## src/rtl/serial_subtractor.sv

```systemverilog
// ---------------------------------------------------------------------------
// serial_subtractor
//
// Bit-serial WIDTH-bit subtractor computing diff = a - b - bin, LSB first,
// one bit per clock. A single full-subtractor cell and a borrow flip-flop
// are reused across all bit positions. The cell trades latency for area.
//
// Operation:
//   - In IDLE or DONE, start = 1 loads a, b and bin. The machine then spends
//     WIDTH cycles in SHIFT.
//   - The edge that processes the last bit updates diff, bout and ovf and
//     raises done for exactly one cycle.
//   - diff, bout and ovf hold their previous result while a new operation
//     runs, and keep it after completion until the next result or reset.
//
// Ports:
//   clk    in   1      system clock, rising edge
//   rst    in   1      synchronous, active-high reset
//   start  in   1      begin a subtraction (ignored while busy)
//   a      in   WIDTH  minuend, sampled with start
//   b      in   WIDTH  subtrahend, sampled with start
//   bin    in   1      borrow-in, sampled with start
//   busy   out  1      high while bits are being processed
//   done   out  1      one-cycle completion pulse
//   diff   out  WIDTH  (a - b - bin) mod 2^WIDTH
//   bout   out  1      unsigned borrow-out (a < b + bin)
//   ovf    out  1      two's-complement overflow of the subtraction
// ---------------------------------------------------------------------------
module serial_subtractor #(
    parameter int WIDTH = 8
) (
    input  logic             clk,
    input  logic             rst,
    input  logic             start,
    input  logic [WIDTH-1:0] a,
    input  logic [WIDTH-1:0] b,
    input  logic             bin,
    output logic             busy,
    output logic             done,
    output logic [WIDTH-1:0] diff,
    output logic             bout,
    output logic             ovf
);

    localparam int CW = $clog2(WIDTH);
    localparam logic [CW-1:0] LAST_BIT = CW'(WIDTH - 1);

    typedef enum logic [1:0] {
        IDLE,
        SHIFT,
        DONE
    } state_t;

    state_t           r_state;
    logic [WIDTH-1:0] r_a;
    logic [WIDTH-1:0] r_b;
    logic [WIDTH-1:0] r_res;
    logic             r_br;
    logic [CW-1:0]    r_cnt;
    logic             r_a_msb;
    logic             r_b_msb;
    logic             r_busy;
    logic             r_done;
    logic [WIDTH-1:0] r_diff;
    logic             r_bout;
    logic             r_ovf;

    logic             w_x;
    logic             w_y;
    logic             w_d;
    logic             w_br_next;
    logic [WIDTH-1:0] w_res_next;

    // Full-subtractor cell acting on the current LSBs and the stored borrow.
    assign w_x        = r_a[0];
    assign w_y        = r_b[0];
    assign w_d        = w_x ^ w_y ^ r_br;
    assign w_br_next  = (~w_x & w_y) | (~(w_x ^ w_y) & r_br);
    // Result bits enter at the MSB end, so after WIDTH shifts bit 0 sits at
    // position 0.
    assign w_res_next = {w_d, r_res[WIDTH-1:1]};

    // NOTE: every register here is updated with non-blocking assignments so
    // that all of them see the values from before the edge. A blocking
    // assignment would let later statements read the updated value.
    always_ff @(posedge clk) begin
        if (rst) begin
            // NOTE: the operand and result shift registers are reset as well.
            // An aborted run then leaves no residue behind.
            r_state <= IDLE;
            r_a     <= '0;
            r_b     <= '0;
            r_res   <= '0;
            r_br    <= 1'b0;
            r_cnt   <= '0;
            r_a_msb <= 1'b0;
            r_b_msb <= 1'b0;
            r_busy  <= 1'b0;
            r_done  <= 1'b0;
            r_diff  <= '0;
            r_bout  <= 1'b0;
            r_ovf   <= 1'b0;
        end else begin
            case (r_state)
                IDLE, DONE: begin
                    r_done <= 1'b0;
                    if (start) begin
                        r_a     <= a;
                        r_b     <= b;
                        r_br    <= bin;
                        r_a_msb <= a[WIDTH-1];
                        r_b_msb <= b[WIDTH-1];
                        r_res   <= '0;
                        r_cnt   <= '0;
                        r_busy  <= 1'b1;
                        r_state <= SHIFT;
                    end else begin
                        r_state <= IDLE;
                    end
                end

                SHIFT: begin
                    r_a   <= {1'b0, r_a[WIDTH-1:1]};
                    r_b   <= {1'b0, r_b[WIDTH-1:1]};
                    r_res <= w_res_next;
                    r_br  <= w_br_next;
                    r_cnt <= r_cnt + CW'(1);
                    if (r_cnt == LAST_BIT) begin
                        // w_d is the result MSB on this final edge.
                        r_diff  <= w_res_next;
                        r_bout  <= w_br_next;
                        r_ovf   <= (r_a_msb != r_b_msb) && (w_d != r_a_msb);
                        r_busy  <= 1'b0;
                        r_done  <= 1'b1;
                        r_state <= DONE;
                    end
                end

                default: begin
                    r_busy  <= 1'b0;
                    r_done  <= 1'b0;
                    r_state <= IDLE;
                end
            endcase
        end
    end

    assign busy = r_busy;
    assign done = r_done;
    assign diff = r_diff;
    assign bout = r_bout;
    assign ovf  = r_ovf;

endmodule

```

## config.mk

```make
export PLATFORM = asap7
export DESIGN_NAME = serial_subtractor
export DESIGN_NICKNAME = d
export VERILOG_FILES = /design/src/rtl/serial_subtractor.sv
export SDC_FILE = /design/constraint.sdc
export NUM_CORES = 1
export LEC_CHECK = 0
export ABC_AREA = 0
export BUFFER_PORTS_ARGS = -buffer_cell BUFx2_ASAP7_75t_R
export CAP_MARGIN = 20
export CORE_ASPECT_RATIO = 1.4
export CORE_UTILIZATION = 60
export CORNER = BC
export DETAILED_ROUTE_END_ITERATION = 8
export PLACE_DENSITY = 0.95
export SYNTH_ARGS = -nofsm -noshare
export SYNTH_HDL_FRONTEND = slang
export SYNTH_SLANG_ARGS = --single-unit
```

## constraint.sdc

```tcl
# times in ps, capacitances in fF
create_clock -name clk -period 410 [get_ports clk]
set_input_delay 20.5 -clock clk [delete_from_list [all_inputs] [get_ports clk]]
set_output_delay 20.5 -clock clk [all_outputs]
set_load 1 [all_outputs]
```

# Word-level counts from Yosys, hierarchy flattened

Cells that the tools add are included.

Register bits: 44
Bits of input ports: 20
Output and inout bits: 12

Add/sub/neg operators: 1
Eq/ne operators: 7
Mux-type cells: 16
Bitwise operators: 8
Reduce and logical (&&, ||, !) cells: 9

Operators with widths:

| kind                | count |
|---|---|
| $pmux 8 s2          | 3 |
| $mux 8              | 3 |
| $reduce_and 2->1    | 4 |
| $pmux 3 s2          | 1 |
| $mux 1              | 4 |
| $ne 2x2->1 const B  | 2 |
| $pmux 1 s2          | 2 |
| $pmux 2 s2          | 1 |
| $reduce_or 2->1     | 2 |
| $add 3x1->3 const B | 1 |
| $eq 3x3->1 const B  | 1 |
| $mux 3              | 1 |
| $not 1->1           | 3 |
| $and 1x1->1         | 2 |
| $eq 2x1->1 const B  | 1 |
| $eq 2x2->1 const B  | 1 |
| $logic_not 2->1     | 1 |
| $mux 2              | 1 |
| $ne 1x1->1          | 2 |
| $reduce_bool 2->1   | 1 |
| $xor 1x1->1         | 2 |
| $logic_and 1x1->1   | 1 |
| $or 1x1->1          | 1 |

# Logic depth before layout (Yosys ltp)

Gate-level depths: netlist (run 1).

Word-level depth: 5
Mapped depth: 6
Depth with buffers taken out: 5

# Worst setup path after synthesis (run 1)

Ideal clock, no wire load.

Kind: reg-to-reg
From: register r_b[0]
To: register r_ovf, in the netlist ovf
Setup time: 10.1 ps
Arrival: 173.3 ps
Required time: 399.9 ps
Slack: 226.6 ps
Cell stages (with the launch flop): 6
Path buffers: 0
Clock period less this slack: 183.4 ps
Cells stage by stage: DFFHQNx1 > INVx1 > FAx1 > AND3x1 > OR3x1 > OA211x2

Word-level cells in the longest chain between the ends: 4

RTL lines:

| what                     | line | RTL |
|---|---|---|
| start: declaration       | 56   | `logic [WIDTH-1:0] r_b;` |
| start signal: assignment | 124  | `r_b <= {1'b0, r_b[WIDTH-1:1]};` |
| $xor 1x1->1 (2 in a row) | 77   | `assign w_d = w_x ^ w_y ^ r_br;` |
| named net w_d            | 70   | `logic w_d;` |
| $ne 1x1->1               | 132  | `r_ovf <= (r_a_msb != r_b_msb) && (w_d != r_a_msb);` |
| $logic_and 1x1->1        | 132  |  |
| end signal: assignment   | 132  |  |
| end: declaration         | 66   | `logic r_ovf;` |

The timed path passes the listed nets, and every way through them passes these cells.
A chain may end at the register's enable or synchronous reset.

# Worst setup path in the final report (run 1)

From: register r_state[0]
To: register r_b[7]

Word-level cells in the longest chain between the ends: 4
Elaborated cells between the ends (all ways): 8
Those cells by class: 3 x eq/ne; 1 x mux; 4 x reduce/logical

RTL lines:

| what                                                             | line | RTL |
|---|---|---|
| start: declaration                                               | 54   | `state_t r_state;` |
| start signal: assignment                                         | 90   | `r_state <= IDLE;` |
| start signal: assignment                                         | 116  | `r_state <= SHIFT;` |
| start signal: assignment                                         | 118  | `r_state <= IDLE;` |
| $eq 2x2->1 or $logic_not 2->1 (tied branches)                    | 104  | `case (r_state)` |
| $reduce_or 2->1                                                  | 104  |  |
| $ne 2x2->1 (no source line) or $reduce_bool 2->1 (tied branches) | -    |  |
| $reduce_and 2->1 (no source line)                                | -    |  |

Parallel ways exist; a longest one is shown, timed or not.

==> out/qor.txt, run 1 <==
run status -> finished clean
CTS Buffer Depth -> 2
CTS clk-pin slew, worst paths -> 33 ps
Yosys Warn Count -> 1
Starting DRT DRC Count -> 94
CP Launch Type -> flop
simple-gate share of the synthesized area -> 17.6%
Die Height -> 10.1 µm
pin count of the biggest net entering global routing -> 36
I/O Pins -> 32
maxcap violations -> 0
CTS tree -> built
Lkg Pwr -> 0.0180 µW
Max Clk Rate -> 3950 MHz
Max-slew headroom -> 39.7%
Hold Path Class -> in2reg
worst skew pair latency -> 42 ps
final setup TNS -> 0 ps
Mapped Area -> 27.9 µm²
clk_skew -> 4.21 ps
most frequent cells in the layout -> INVx1 (43), DFFHQNx1 (43), BUFx2 (37)
GRT Total Usage -> 7.17%
site row count -> 29
WP data required -> 442 ps
Starting Density -> 62.3%
Slew Limit Fails -> 0
Max IR drop VDD -> 6.72 mV
post-synthesis sequential area ratio -> 44.9%
XOR/XNOR Fraction of Synth Area -> 0%
Final min period -> 253 ps
GPL Wtd Cong -> 0.484
setup violators final -> 0
Routed WL -> 421 µm
drt via density -> 6.00
CORE AREA -> 44.8 µm²
Final ANT Viol Nets -> 0
combinational family with the most area after synthesis -> compound AO/OA/AOI/OAI gates
final period utilization -> 61.8%
DRC Markers -> 0
PwrDens -> 10400 mW/mm²
total iterations of the first detailed-routing run -> 3
first-pass GRT wire length -> 730 µm
vias in the first global route -> 1834
overall power -> 326 µW
final net count -> 262
Post-Synthesis Cells -> 217
complex-gate fraction of the synthesized area -> 24.6%
die width -> 7.77 µm
syn nets -> 238
mean area per synthesized cell -> 0.129 µm²
Least-Margin Pin Slew -> 193 ps
area grow syn2layout -> 12.6%
Synth cell types -> 22
Vias -> 1799
RSZ-0062 raised after global routing -> no
synthesized flop and latch total -> 43
CP endpoint kind -> flop
Worst EP arrival -> 286 ps
gr ovfl total -> 0
H-tree levels -> 2
Fin. Hold Viols -> 0
CTS Buf Count -> 5
share of layout cells above drive strength 1 -> 35.5%
routed length per instance -> 1.40 µm
crit-path max FO -> 26
Crit Path Class -> reg2reg
clock sinks -> 43
Root Buffer -> BUFx2
post-DP HPWL -> 288 µm
post-synthesis adder-cell area fraction -> 0.731%
DIE AREA -> 78.2 µm²
Ant. Diodes -> 0
CTS resizes -> 0
port bufs -> 31
-- registers in the layout (all words and copies together), names as in the netlist --
name,cells
diff,8
r_a,8
busy,1
done,1
r_state,2
bout,1
ovf,1
r_a_msb,1
r_cnt,3
r_res,7
r_b_msb,1
r_br,1
r_b,8
-- power by group --
group | switching [µW] | total (µW) | internal (µW)
clock | 58.7 | 112 | 53.7
combinational | 23.2 | 42.6 | 19.4
sequential | 5.00 | 171 | 166
total | 86.9 | 326 | 239
-- worst paths after layout --
path / from / end / slack [ps] / depth (start not counted)
setup / recovery: r_state[0]$_SDFFE_PP0P_ / r_b[7]$_SDFFE_PP0P_ / 157 / 4
hold / removal: b[1] / r_b[1]$_SDFFE_PP0P_ / 3 / 3
setup reg to reg: r_state[0]$_SDFFE_PP0P_ / r_b[7]$_SDFFE_PP0P_ / 157 / 4
hold reg to reg: done$_SDFFE_PP0P_ / done$_SDFFE_PP0P_ / 42 / 1
-- critical path: stages (launching register included) --
cell	delay (ps)
DFFHQNx1	50
INVx1	41
AO21x1	97
OA21x2	42
NOR2x1	8
-- synth_stat cells --
| cell | n | area (µm²) |
|---|---|---|
| OAI22x1 | 7 | 1.02 |
| AND3x1 | 5 | 0.437 |
| OA21x2 | 24 | 2.45 |
| OR2x2 | 1 | 0.0875 |
| AOI211x1 | 1 | 0.175 |
| FAx1 | 1 | 0.204 |
| AO32x1 | 15 | 1.75 |
| NAND2x1 | 12 | 1.05 |
| OR3x1 | 3 | 0.262 |
| OR3x2 | 2 | 0.204 |
| NOR2x1 | 22 | 1.92 |
| DFFHQNx1 | 43 | 12.5 |
| AO21x1 | 1 | 0.0875 |
| OA211x2 | 10 | 1.17 |
| OAI21x1 | 1 | 0.117 |
| AOI21x1 | 1 | 0.117 |
| AND2x2 | 9 | 0.787 |
| BUFx2 | 10 | 0.729 |
| BUFx12f | 2 | 0.525 |
| BUFx3 | 3 | 0.262 |
| INVx1 | 43 | 1.88 |
| NOR3x1 | 1 | 0.160 |
-- through the flow --
step                cells  cell area (µm²)  util [%]  hold WS (ps)  setup slack (ps)
floorplan             217             27.9         -          37.3               227
global route          300             31.4      70.2          1.44               147
finish                300             31.4      70.2          3.17               157
CTS                   300             31.4      70.2          2.86               159
detailed placement    291             30.4      67.8          40.9               160
global placement      291             30.4      67.8          40.4               162
-- routing by layer --
metal / routed length, µm / global-route usage [%]
M7: 0 / 0
M6: 0 / 0
M5: 17 / 2.67
M4: 38 / 3.24
M3: 213 / 14.9
M2: 152 / 14.1
-- repair_timing --
action                                 4_1_cts  5_1_grt
setup buffers                                0        0
endpoints found under the hold margin        6        0
hold buffers                                 1        0
-- cells by family (layout without fill, tap and decap cells) --
logic type,after synthesis,in the layout
compound gates,60,60
fa+ha+maj,1,1
buf+inv,58,83
flops,43,43
simple gates,55,55
-- area by class of cell --
type                    instances  area (µm²)
clock buffers                   6       0.802
multi-input cells             116        12.0
clock inverters                 2       0.204
repair buffers                 32        2.33
fillers                       235        13.4
inverters                      43        1.88
well taps                      58        1.69
flip-flops and latches         43        12.5
Note: power is estimated with default switching activity, not from simulation.
==> inputs of run 2 (changes only) <==
Settings changed: CORE_UTILIZATION 60 to 51, PLACE_DENSITY 0.95 to 0.88.
Clock period 410 ps to 220 ps, I/O delays scaled along.
==> out/qor.txt, run 2 (synthesis gave the netlist of run 1 again) <==
worst skew pair latency -> 40 ps
Fin. Hold Viols -> 0
CTS tree -> built
die width -> 8.26 µm
Least-Margin Pin Slew -> 79.8 ps
CORE AREA -> 53.7 µm²
RSZ-0062 raised after global routing -> no
Finished Layout Cells -> 335
Worst EP arrival -> 231 ps
Root Buffer -> BUFx2
Register Area -> 12.5 µm²
Slew Limit Fails -> 0
Final min period -> 192 ps
WP data required -> 259 ps
CTS clk-pin slew, worst paths -> 28 ps
most frequent cells in the layout -> BUFx2 (58), INVx1 (43), DFFHQNx1 (43)
Max IR drop VDD -> 3.63 mV
Vias -> 1919
site row count -> 32
post-DP HPWL -> 308 µm
most common cell after layout, fill and taps aside -> BUFx2
DIE AREA -> 88.8 µm²
run status -> finished clean
H-tree levels -> 2
overall power -> 576 µW
M3 wire length -> 232 µm
fill count -> 272
Core Util, Final -> 62.7%
routed length per instance -> 1.36 µm
Die Height -> 10.8 µm
CTS resizes -> 0
pin count of the biggest net entering global routing -> 22
PwrDens -> 17100 mW/mm²
CP Launch Type -> flop
Ant. Diodes -> 0
area of the multi-input gates -> 12.0 µm²
wl on M2 -> 173 µm
Starting DRT DRC Count -> 18
Max-slew headroom -> 75.1%
total iterations of the first detailed-routing run -> 4
clock sinks -> 43
drt via density -> 5.73
Starting Density -> 52.1%
final setup TNS -> 0 ps
port bufs -> 31
final net count -> 292
CTS Buffer Depth -> 2
CP endpoint kind -> flop
GPL Wtd Cong -> 0.522
vias in the first global route -> 1949
crit-path max FO -> 20
CTS Buf Count -> 5
final period utilization -> 87.2%
DRC Markers -> 0
Crit Path Class -> reg2reg
share of layout cells above drive strength 1 -> 42.4%
GRT Total Usage -> 6.81%
I/O Pins -> 32
clk_skew -> 3.85 ps
dpl cells -> 306
wire length on M4 -> 35 µm
area grow syn2layout -> 20.5%
Lkg Pwr -> 0.0194 µW
first-pass GRT wire length -> 787 µm
Hold Path Class -> in2reg
gr ovfl total -> 0
# Post-CTS Setup Buffers -> 0
Max Clk Rate -> 5210 MHz
Routed WL -> 455 µm
setup violators final -> 0
Final ANT Viol Nets -> 0
maxcap violations -> 0
## run 2: changes by cell type in the layout (fill, tap and decap cells not counted)
cell / delta
BUFx12: +1
BUFx4f: +1
BUFx3: +9
BUFx24: -1
BUFx2: +21
INVx5: -2
## run 2: power breakdown
part / internal [µW] / total [µW] / switching (µW)
sequential: 308 / 318 / 9.25
clock: 72.4 / 164 / 92.0
combinational: 47.1 / 94.1 / 47.1
## run 2: worst paths after layout
kind,startpoint,end,slack (ps),depth (start not counted)
min,b[3],r_b[3]$_SDFFE_PP0P_,7,4
min reg2reg,done$_SDFFE_PP0P_,done$_SDFFE_PP0P_,43,1
max,r_cnt[1]$_SDFFE_PP0P_,ovf$_SDFFE_PP0P_,28,4
max reg2reg,r_cnt[1]$_SDFFE_PP0P_,ovf$_SDFFE_PP0P_,28,4
## run 2: cell type report
class / instances / share of cell area, %
Inverter: 43 / 5.59
Multi-Input combinational cell: 116 / 35.7
Clock buffer: 7 / 2.12
Tap cell: 64 / 5.55
Sequential cell: 43 / 37.3
Timing Repair Buffer: 62 / 13.8
## run 2: per-stage QoR
| step | area, µm² | setup slack, ps | hold slack, ps |
|---|---|---|---|
| floorplan | 27.9 | 36.6 | 27.8 |
| global placement | 31.3 | 30.0 | 32.7 |
| detailed placement | 31.3 | 26.8 | 32.4 |
| CTS | 33.6 | 30.3 | 0.0418 |
| global route | 33.7 | 24.6 | 5.88 |
| finish | 33.7 | 28.2 | 7.39 |
## run 2: what timing repair did
action	in CTS	in global routing
hold endpoints to repair	23	2
hold buffers	21	1
endpoints found under the setup margin	0	0
## run 2: critical path, stage by stage (launching register included)
cell and delay, ps:
DFFHQNx1 49, OR3x2 36, OR3x2 50, OR3x1 29, OA211x2 25
## run 2: routing by layer
metal  part of all wire (%)  vias to the layer above  GRT usage (%)
M1                        -                      816              -
M2                       38                     1011           13.5
M3                       51                       75           14.4
M4                      7.7                       17           2.83
M5                      2.9                        0           2.43
M6                        0                        0              0
M7                        0                        -              0
==> inputs of run 3 (changes only) <==
Settings changed: CORE_MARGIN set to 2.
==> out/qor.txt, run 3 (synthesis gave the netlist of run 1 again) <==
Slowest-stage cell, CP -> DFFHQNx1
drt via density -> 5.85
Hold Path Class -> in2reg
WP data required -> 252 ps
crit-path max FO -> 17
DRC Markers -> 0
most common cell after layout, fill and taps aside -> BUFx2
final net count -> 292
maxcap violations -> 0
CORE AREA -> 51.5 µm²
Max Clk Rate -> 5440 MHz
Max IR drop VDD -> 3.02 mV
run status -> finished clean
share of layout cells above drive strength 1 -> 42.6%
GPL Wtd Cong -> 0.543
CTS Buffer Depth -> 2
vias in the first global route -> 1900
final worst slack -> 36.1 ps
area grow syn2layout -> 20.3%
post-DP HPWL -> 334 µm
Root Buffer -> BUFx2
Lkg Pwr -> 0.0194 µW
CP Launch Type -> flop
die width -> 10.3 µm
Comb pwr share -> 16.2%
final period utilization -> 83.6%
first-pass GRT wire length -> 839 µm
Starting Density -> 54.2%
Cell Chain, Critical Path -> OR3x2, OR3x2, BUFx3, NAND2x1, OA211x2
post-placement worst setup slack -> 36.9 ps
H-tree levels -> 2
Least-Margin Pin Slew -> 100 ps
CTS Buf Count -> 5
setup violators final -> 0
Clk pwr share -> 28.8%
routed length per instance -> 1.44 µm
CTS clk-pin slew, worst paths -> 28 ps
CP endpoint kind -> flop
RSZ-0062 raised after global routing -> no
clock sinks -> 43
DIE AREA -> 131 µm²
Slew Limit Fails -> 0
CTS tree -> built
Final min period -> 184 ps
Starting DRT DRC Count -> 60
Fin. Hold Viols -> 0
gr ovfl total -> 0
I/O Pins -> 32
PwrDens -> 17200 mW/mm²
Routed WL -> 482 µm
Crit Path Class -> reg2reg
port bufs -> 31
CP Buf/Inv Count -> 1
GRT Total Usage -> 4.80%
Vias -> 1954
final setup TNS -> 0 ps
Die Height -> 12.8 µm
Worst EP arrival -> 216 ps
switch share -> 25.9%
most used cell, CP -> OR3x2
total iterations of the first detailed-routing run -> 3
sequential power share -> 55.0%
Ant. Diodes -> 0
site row count -> 31
Int Power -> 428 µW
worst skew pair latency -> 40 ps
pin count of the biggest net entering global routing -> 22
Max-slew headroom -> 68.6%
Crit path max-delay family -> simple AND/OR/NAND/NOR gates
slowest stage delay, CP -> 49 ps
P_sw -> 149 µW
most frequent cells in the layout -> BUFx2 (61), INVx1 (43), DFFHQNx1 (43)
clk_skew -> 3.91 ps
Final ANT Viol Nets -> 0
-- run 3: cell count changes in the layout (fill, tap and decap cells not counted), sizes merged --
cell | before | now
BUF | 69 | 70
-- run 3: area by class of cell --
type,instances,area (µm²)
clock buffers,8,0.744
fillers,258,17.9
inverters,43,1.88
multi-input cells,116,12.0
flip-flops and latches,43,12.5
well taps,62,1.81
repair buffers,62,4.64
-- run 3: tightest hold or removal path, stage by stage --
cell and delay, ps:
BUFx2 10, BUFx2 12, AO32x1 12, OA21x2 16
-- run 3: power groups by stage --
stage                     sequential [µW]  clock [µW]  combinational [µW]
after floorplan                       328           0                70.2
after global placement                329           0                83.7
after detailed placement              329           0                84.3
after CTS                             318         167                93.4
after global routing                  318         176                98.5
final                                 318         166                93.6
-- run 3: through the flow --
| stage | hold slack [ps] | utilization [%] | cells | power [µW] | area [µm²] |
|---|---|---|---|---|---|
| global route | 5.19 | 65.2 | 334 | 593 | 33.6 |
| finish | 7.11 | 65.2 | 334 | 577 | 33.6 |
| detailed placement | 33.2 | 60.5 | 303 | 413 | 31.2 |
| CTS | 6.91 | 65.2 | 334 | 578 | 33.6 |
| global placement | 33.1 | 60.5 | 303 | 413 | 31.2 |
| floorplan | 27.8 | - | 217 | 398 | 27.9 |
-- run 3: what timing repair did --
action | CTS | global route
endpoints found under the hold margin | 23 | 0
setup buffers | 0 | 0
endpoints found under the setup margin | 0 | 0
gates resized for setup | 0 | 0
hold buffers | 23 | 0
-- run 3: path summary, 6_finish.rpt --
kind | startpoint | endpoint | slack, ps | cells past startpoint
max | r_cnt[1]$_SDFFE_PP0P_ | bout$_SDFFE_PP0P_ | 36 | 5
min | a[3] | r_a[3]$_SDFFE_PP0P_ | 7 | 4
max reg2reg | r_cnt[1]$_SDFFE_PP0P_ | bout$_SDFFE_PP0P_ | 36 | 5
min reg2reg | done$_SDFFE_PP0P_ | done$_SDFFE_PP0P_ | 43 | 1
-- run 3: per-layer routing --
layer,wire length (µm),GRT usage (%),vias up,part of all wire (%)
M5,18,1.89,0,3.7
M4,55,2.73,20,11
M6,0,0,0,0
M7,0,0,-,0
M3,225,8.83,108,47
M1,-,-,817,-
M2,182,10.2,1009,38
